### src/rtl/mseq_burst_ctrl.sv
// Burst scheduler for an external Fibonacci LFSR m-sequence generator.
// Optional period self-check enabled by defining MSEQ_PERIOD_CHECK_EN.
`timescale 1ns/1ps
module mseq_burst_ctrl #(
  parameter int W    = 6,
  parameter int NP_W = 8
) (
  input  logic            sclk,
  input  logic            rst_n,
  input  logic            start,
  input  logic [W-1:0]    seed,
  input  logic [NP_W-1:0] n_periods,
  input  logic            abort,
  output logic            gen_load,
  output logic [W-1:0]    gen_seed,
  output logic            gen_en,
  input  logic [W-1:0]    gen_state,
  input  logic            gen_bit,
  output logic            out_bit,
  output logic            out_valid,
  input  logic            out_ready,
  output logic            out_sop,
  output logic            out_eop,
  output logic            busy,
  output logic            done,
  output logic            err_cfg,
  output logic            period_err,
  output logic [NP_W-1:0] period_cnt
);

  localparam logic [W-1:0] LAST_BIT = W'((2 ** W) - 2);

  typedef enum logic [1:0] {
    IDLE,
    LOAD,
    RUN,
    DONE
  } state_t;

  state_t          state, state_nxt;
  logic [W-1:0]    seed_q;
  logic [W-1:0]    bit_cnt;
  logic [NP_W-1:0] n_q;
  logic            in_run;
  logic            transfer;
  logic            last_bit;
  logic            last_period;
  logic            accept;

  assign in_run      = (state == RUN);
  assign transfer    = in_run & out_ready;
  assign last_bit    = (bit_cnt == LAST_BIT);
  assign last_period = (period_cnt == n_q - NP_W'(1));
  assign accept      = (state == IDLE) & start & (seed != '0);

  assign gen_en  = transfer;
  assign out_bit = in_run & gen_bit;
  assign out_sop = in_run & (bit_cnt == '0);
  assign out_eop = in_run & last_bit & last_period;

  always_comb begin
    state_nxt = state;
    gen_load  = 1'b0;
    gen_seed  = '0;
    out_valid = 1'b0;
    busy      = 1'b0;
    done      = 1'b0;
    case (state)
      IDLE: begin
        if (accept)
          state_nxt = (n_periods == '0) ? DONE : LOAD;
      end
      LOAD: begin
        gen_load  = 1'b1;
        gen_seed  = seed_q;
        busy      = 1'b1;
        state_nxt = abort ? IDLE : RUN;
      end
      RUN: begin
        out_valid = 1'b1;
        busy      = 1'b1;
        // abort wins over a coinciding final beat, so no done pulse
        if (abort)
          state_nxt = IDLE;
        else if (transfer && last_bit && last_period)
          state_nxt = DONE;
      end
      DONE: begin
        done      = 1'b1;
        state_nxt = IDLE;
      end
      default: state_nxt = IDLE;
    endcase
  end

  always_ff @(posedge sclk) begin
    if (!rst_n) begin
      state      <= IDLE;
      seed_q     <= '0;
      n_q        <= '0;
      bit_cnt    <= '0;
      period_cnt <= '0;
      err_cfg    <= 1'b0;
    end else begin
      state <= state_nxt;
      if (state == IDLE && start && seed == '0)
        err_cfg <= 1'b1;
      if (accept) begin
        seed_q     <= seed;
        n_q        <= n_periods;
        err_cfg    <= 1'b0;
        bit_cnt    <= '0;
        period_cnt <= '0;
      end
      if (transfer) begin
        if (last_bit) begin
          bit_cnt    <= '0;
          period_cnt <= period_cnt + NP_W'(1);
        end else begin
          bit_cnt <= bit_cnt + W'(1);
        end
      end
    end
  end

`ifdef MSEQ_PERIOD_CHECK_EN
  always_ff @(posedge sclk) begin
    if (!rst_n)
      period_err <= 1'b0;
    else if (accept)
      period_err <= 1'b0;
    else if (in_run && bit_cnt == '0 && gen_state != seed_q)
      period_err <= 1'b1;
  end
`else
  logic gen_state_unused;
  assign gen_state_unused = ^gen_state;
  assign period_err       = 1'b0;
`endif

endmodule

### config.mk
export PLATFORM = ihp-sg13g2
export DESIGN_NAME = mseq_burst_ctrl
export DESIGN_NICKNAME = d
export VERILOG_FILES = /design/src/rtl/mseq_burst_ctrl.sv
export SDC_FILE = /design/constraint.sdc
export NUM_CORES = 1
export LEC_CHECK = 0
export BUFFER_PORTS_ARGS = -buffer_cell sg13g2_buf_2
export CAP_MARGIN = 0
export CELL_PAD_IN_SITES_DETAIL_PLACEMENT = 0
export CELL_PAD_IN_SITES_GLOBAL_PLACEMENT = 2
export CORE_MARGIN = 24
export CORE_UTILIZATION = 35
export CTS_BUF_LIST = sg13g2_buf_8
export DETAILED_ROUTE_END_ITERATION = 12
export GPL_TIMING_DRIVEN = 0
export PLACE_DENSITY_LB_ADDON = 0.15
export SETUP_SLACK_MARGIN = 0.2
export SKIP_LAST_GASP = 1
export SYNTH_ARGS = -nofsm -noshare
export SYNTH_HDL_FRONTEND = slang
export SYNTH_SLANG_ARGS = --single-unit
### constraint.sdc
create_clock -name sclk -period 1.5 [get_ports sclk]
set_clock_uncertainty 0.15 [all_clocks]
set_input_delay 0.15 -clock sclk [delete_from_list [all_inputs] [get_ports sclk]]
set_output_delay 0.15 -clock sclk [all_outputs]
set_load 0.02 [all_outputs]
==> results of run 1 <==
flip-flops by register name, indices dropped and copies added (netlist names):
register,count
err_cfg,1
bit_cnt,6
seed_q,6
state,2
n_q,8
period_cnt,8
cells by family (layout without fill, tap and decap cells):
logic type      Yosys count  in the layout  share of synthesized area [%]
simple gates            111            111                           31.0
compound gates           38             38                           11.1
flops                    31             31                           46.6
buf+inv                  17            119                           3.34
xor+xnor                 12             12                           5.35
mux                       4              4                           2.23
other cells               2             32                          0.445
report_power, final:
group / total, mW / switching (mW) / internal (mW)
sequential: 1.17 / 0.0139 / 1.16
clock: 0.676 / 0.235 / 0.441
combinational: 0.203 / 0.108 / 0.0952
total: 2.05 / 0.357 / 1.69
layer usage:
metal / track usage [%] / part of all wire [%] / vias to the layer above
Metal2: 12.4 / 55 / 774
Metal4: 0.108 / 3.2 / 0
Metal3: 7.85 / 42 / 35
Metal1: - / - / 998
Metal5: 0 / 0 / -
worst max-delay path, stage by stage (launching register included):
cell and delay [ps]:
dfrbpq_2 190, buf_1 90, nor4_2 160, xnor2_1 120, a221oi_1 110, or4_1 270
nor4_2 110, buf_2 140
synth_stat cells (5+ instances only):
library cell   n  area share [%]
dfrbpq_1      31              47
nand2_1       29             6.5
a21oi_1       25             7.0
nand3_1       15             4.2
and2_1        13             3.6
nor2_1        13             2.9
inv_1         10             1.7
nor4_1         9             3.0
o21ai_1        9             2.5
xnor2_1        8             3.6
nand2b_1       6             1.7
buf_1          5             1.1
layout by cell type, fill, tap and decap left out, types with 6 or more instances in the layout:
| cell type | Yosys | layout |
|---|---|---|
| buf_8 | 0 | 15 |
| nor2_1 | 13 | 12 |
| dfrbpq_1 | 31 | 21 |
| a21oi_1 | 25 | 23 |
| dfrbpq_2 | 0 | 10 |
| nor4_2 | 1 | 6 |
| inv_1 | 10 | 11 |
| and2_1 | 13 | 13 |
| nand2_1 | 29 | 26 |
| buf_2 | 2 | 48 |
| tiehi | 1 | 31 |
| nand3_1 | 15 | 15 |
| buf_1 | 5 | 42 |
| o21ai_1 | 9 | 9 |
| xnor2_1 | 8 | 8 |
through the flow:
step	area (um2)	setup TNS (ps)	total power, mW	util (%)
after floorplan	3510	0	1.28	-
after global placement	3890	-836	1.33	44.4
after detailed placement	3940	-1720	1.34	45.0
after CTS	4420	-156	2.05	50.5
after global routing	4690	-268	2.13	53.6
final	4690	-162	2.05	53.6
worst max-delay path by stage:
stage | start | endpoint | slack (ps) | cells after the start
after global routing | n_q[3] | out_eop | -270 | 6
after floorplan | n_q[0] | out_eop | 160 | 5
after detailed placement | state[0] | seed_q[0] | -160 | 9
after CTS | n_q[3] | out_eop | -160 | 6
after global placement | state[1] | period_cnt[7] | -120 | 5
final | n_q[2] | out_eop | -160 | 7
cell type report:
| type | instances | area, um2 |
|---|---|---|
| Timing Repair Buffer | 92 | 855 |
| Fill cell | 534 | 4060 |
| Sequential cell | 31 | 1540 |
| Buffer | 7 | 70.8 |
| Clock inverter | 1 | 5.44 |
| Multi-Input combinational cell | 165 | 1720 |
| Tie cell | 32 | 232 |
| Clock buffer | 9 | 212 |
| Inverter | 10 | 54.4 |
what timing repair did:
item	CTS	global route
pin swaps	7	10
setup endpoints to repair	38	24
cloned	0	0
gates resized for setup	24	17
setup buffers	21	22
==> impl_metrics.csv, run 1 <==
group,metric,value,unit
sta,slew_headroom,92.5,%
sta,rsz0062_at_grt,"true",
worst_setup_path,endpoint_kind,"primary output",
grt,grt_pass1_vias,1838,
power,power.leakage,274,nW
worst_setup_path,path_max_fanout,5,
worst_setup_path,path_class,"flip-flop to primary output",
detailed_routing,drt-pass1-iter-count,4,
detailed_routing,drt-metal2-wl,4.32,mm
finish,fin_cells,347,
sta,post-route-min-period,1660,ps
flow_run,drv_cap,0,
worst_setup_path,reg2reg_to,"state[0]",
clock_network,cts_buffers,9,
worst_setup_path,cp.required,1200,ps
detailed_routing,wl,7.84,mm
floorplan,ios,50,
worst_setup_path,reg2regPathDepth,7,
placement,placedCellCount,294,
yosys,synth.distinct_cells,31,
yosys,syn_inst,215,
placement,place_ws,-159,ps
clock_network,clock_latency,170,ps
yosys,syn_area,3260,um2
min_path,hp-class,"primary input to flip-flop",
grt,antenna_found_initial,0,
grt,grt_overflow,0,
sta,fmax,602,MHz
grt,grt_usage,4.96,%
status,outcome,"finished, violations left",
power,power_density,437,nW/um2
detailed_routing,dr.first_iter.drc_count,100,
clock_network,clock-root-buffer,"buf_8",
clock_network,cts_hold_buffers,0,
sta,holdWs,17.1,ps
detailed_routing,wl_per_cell,22.6,um
placement,gp_congestion,0.480,
clock_network,cts_buffer_depth,2,
grt,grt_pass1_wl,11.5,mm
worst_setup_path,cp-start-kind,"flip-flop",
sta,worst_pin_slew,188,ps
worst_setup_path,r2r_slack,120,ps
yosys,synth_warnings,1,
min_path,hp-start,"seed[3]",
min_path,min_to,"seed_q[3]",
detailed_routing,via_count,1807,
sta,setup_viol,1,
sta,fin_ws,-162,ps
finish,area_growth,43.9,%
detailed_routing,metal4_length,249,um
finish,fin_nets,374,
floorplan,die_w,144,um
detailed_routing,wl_metal3,3.26,mm
clock_network,cts_tree,"done",
placement,post-dp-hpwl,5.64,mm
grt,grt_max_degree,9,
power,irDropWorstVdd,3.72,mV
yosys,ys.flop_type,"dfrbpq_1",
min_path,hold_path_depth,3,
sta,slew_violations,0,
yosys,ys_ff_latch,31,
floorplan,die_h,144,um
worst_setup_path,arrival,1360,ps
floorplan,num_tap_cells,0,
placement,placement.io_buffers,42,
worst_setup_path,reg2reg_from,"n_q[2]",
sta,period_share,111,%
detailed_routing,antenna_left,0,
floorplan,die-area,20900,um2
sta,drv_fanout,0,
floorplan,rows,24,
yosys,avgSynthCellArea,15.2,um2
sta,hold_violations,0,
status,violations,"setup timing",
yosys,ys_seq_area_share,46.6,%
finish,n_antenna_cell,0,
clock_network,clkTransAtPathRegs,30,ps
floorplan,initial_core_util,37.2,%
clock_network,clock_sinks,31,
clock_network,htree_num_levels,3,
detailed_routing,drc_errors,0,
detailed_routing,viasPerCell,5.21,
floorplan,core-area,8750,um2
finish,drive_above_1_share,27.4,%
Power figures use the tool's default switching activity.
==> run 2, diff against run 1 <==
Settings changed: RECOVER_POWER from default to 50.
==> run 2 against run 1 <==
The flow still finishes with violations (setup timing). Maximum frequency is essentially flat. Cell area down 1.5%. Combinational power is 6% lower. Sequential cell count is the same. Via count fell by 0.17%. Die area did not move. Utilization shrank 0.83 points. Clock power is essentially flat. Setup slack worse by 1.0 ps. Sequential share of layout area grew 0.48 points.
==> impl_metrics.csv, run 2 (synthesized netlist as in run 1, its figures left out) <==
group,metric,value,unit
detailed_routing,drt-metal2-wl,4.17,mm
placement,placement.io_buffers,42,
min_path,hp-class,"primary input to flip-flop",
detailed_routing,viasPerCell,5.20,
finish,top_regs,"n_q x8, period_cnt x8",
floorplan,num_tap_cells,0,
clock_network,clkTransAtPathRegs,20,ps
worst_setup_path,cpMaxStageDelayCell,"or4_1",
grt,antenna_found_initial,0,
power,finalPower,2.04,mW
sta,slew_headroom,85.1,%
finish,post-route-util,52.8,%
finish,drive_above_1_share,21.3,%
clock_network,clock_latency,170,ps
sta,post-route-min-period,1660,ps
grt,grt_pass1_vias,1838,
finish,seq_area,1530,um2
clock_network,cts_hold_buffers,0,
detailed_routing,wl_metal3,3.26,mm
detailed_routing,wl,7.79,mm
finish,n_antenna_cell,0,
detailed_routing,antenna_left,0,
finish,final_cell_area,4620,um2
worst_setup_path,cp-start-kind,"flip-flop",
sta,holdWs,17.3,ps
floorplan,die_h,144,um
placement,gp_congestion,0.480,
finish,area_growth,41.7,%
sta,period_share,111,%
sta,hold_violations,0,
detailed_routing,top_layer_used,"Metal4",
floorplan,die_w,144,um
worst_setup_path,path_max_fanout,3,
worst_setup_path,cp.required,1200,ps
clock_network,htree_num_levels,3,
worst_setup_path,arrival,1360,ps
power,power_density,441,nW/um2
finish,final_common_cell,"buf_1",
grt,grt_usage,4.96,%
status,outcome,"finished, violations left",
detailed_routing,metal4_length,359,um
floorplan,core-area,8750,um2
flow_run,drv_cap,0,
grt,grt_overflow,0,
detailed_routing,dr.first_iter.drc_count,103,
clock_network,cts_buffer_depth,2,
finish,final_cell_mix,"buf_1 (59), buf_2 (33), tiehi (31)",
clock_network,clock_sinks,31,
power,power.leakage,274,nW
sta,fmax,601,MHz
sta,drv_fanout,0,
worst_setup_path,path_class,"flip-flop to primary output",
grt,grt_max_degree,9,
floorplan,ios,50,
sta,slew_violations,0,
placement,post-dp-hpwl,5.64,mm
finish,fill_cells,549,
sta,rsz0062_at_grt,"true",
worst_setup_path,cpPeakStageDelay,270,ps
detailed_routing,via_count,1804,
sta,worst_pin_slew,373,ps
floorplan,initial_core_util,37.2,%
floorplan,die-area,20900,um2
sta,fin_ws,-163,ps
floorplan,rows,24,
placement,placedInstanceArea,3940,um2
power,irDropWorstVdd,3.35,mV
worst_setup_path,crit_chain,"buf_4, nor4_2, xnor2_1, a221oi_1, or4_1, nor4_2, buf_2",
grt,grt_pass1_wl,11.5,mm
detailed_routing,drc_errors,0,
clock_network,clock-root-buffer,"buf_8",
detailed_routing,wl_per_cell,22.4,um
worst_setup_path,r2r_slack,40,ps
worst_setup_path,cpMostUsedCell,"nor4_2",
finish,fin_nets,374,
worst_setup_path,endpoint_kind,"primary output",
status,violations,"setup timing",
finish,multiInputGateArea,1710,um2
clock_network,cts_tree,"done",
detailed_routing,drt-pass1-iter-count,4,
sta,setup_viol,1,
clock_network,cts_buffers,9,
[run 2: final timing paths]
path          endpoint  cells past startpoint       from
max            out_eop                      7     n_q[0]
min          seed_q[3]                      3    seed[3]
max reg2reg  seed_q[0]                     10   state[0]
min reg2reg  seed_q[1]                      2  seed_q[1]
[run 2: where the power goes]
part | switching (mW) | internal (mW)
clock | 0.235 | 0.441
combinational | 0.105 | 0.0855
sequential | 0.0136 | 1.16
total | 0.354 | 1.68
[run 2: area by class of cell]
type / count / share of cell area, %
Sequential cell: 31 / 33.2
Clock buffer: 9 / 4.60
Tie cell: 32 / 5.03
Clock inverter: 1 / 0.118
Multi-Input combinational cell: 165 / 37.1
Inverter: 10 / 1.18
Buffer: 7 / 1.18
Timing Repair Buffer: 92 / 17.6
[run 2: per-stage QoR]
| step | TNS, ps | setup slack (ps) | instances |
|---|---|---|---|
| after floorplan | 0 | 163 | 245 |
| after global placement | -836 | -124 | 287 |
| after detailed placement | -1720 | -159 | 294 |
| after CTS | -156 | -156 | 325 |
| after global routing | -941 | -268 | 347 |
| final | -163 | -163 | 347 |
[run 2: worst max-delay path: cells and delay by family, from the launching register on]
kind                      cells  cell delay (ps)
AOI/OAI and AO/OA             1              110
xor gates and xnor gates      1              120
DFF                           1              190
buffers and inverters         2              220
and+or+nand+nor               3              560
[run 2: what timing repair did]
item / 4_1_cts / 5_1_grt
setup endpoints to repair: 38 / 24
gates resized for setup: 24 / 17
setup buffers: 21 / 22
pin swaps: 7 / 10
[run 2: metal layers]
metal / up-vias / track usage [%]
Metal3: 44 / 7.85
Metal2: 760 / 12.4
Metal4: 0 / 0.108
Metal1: 1000 / -
Metal5: - / 0
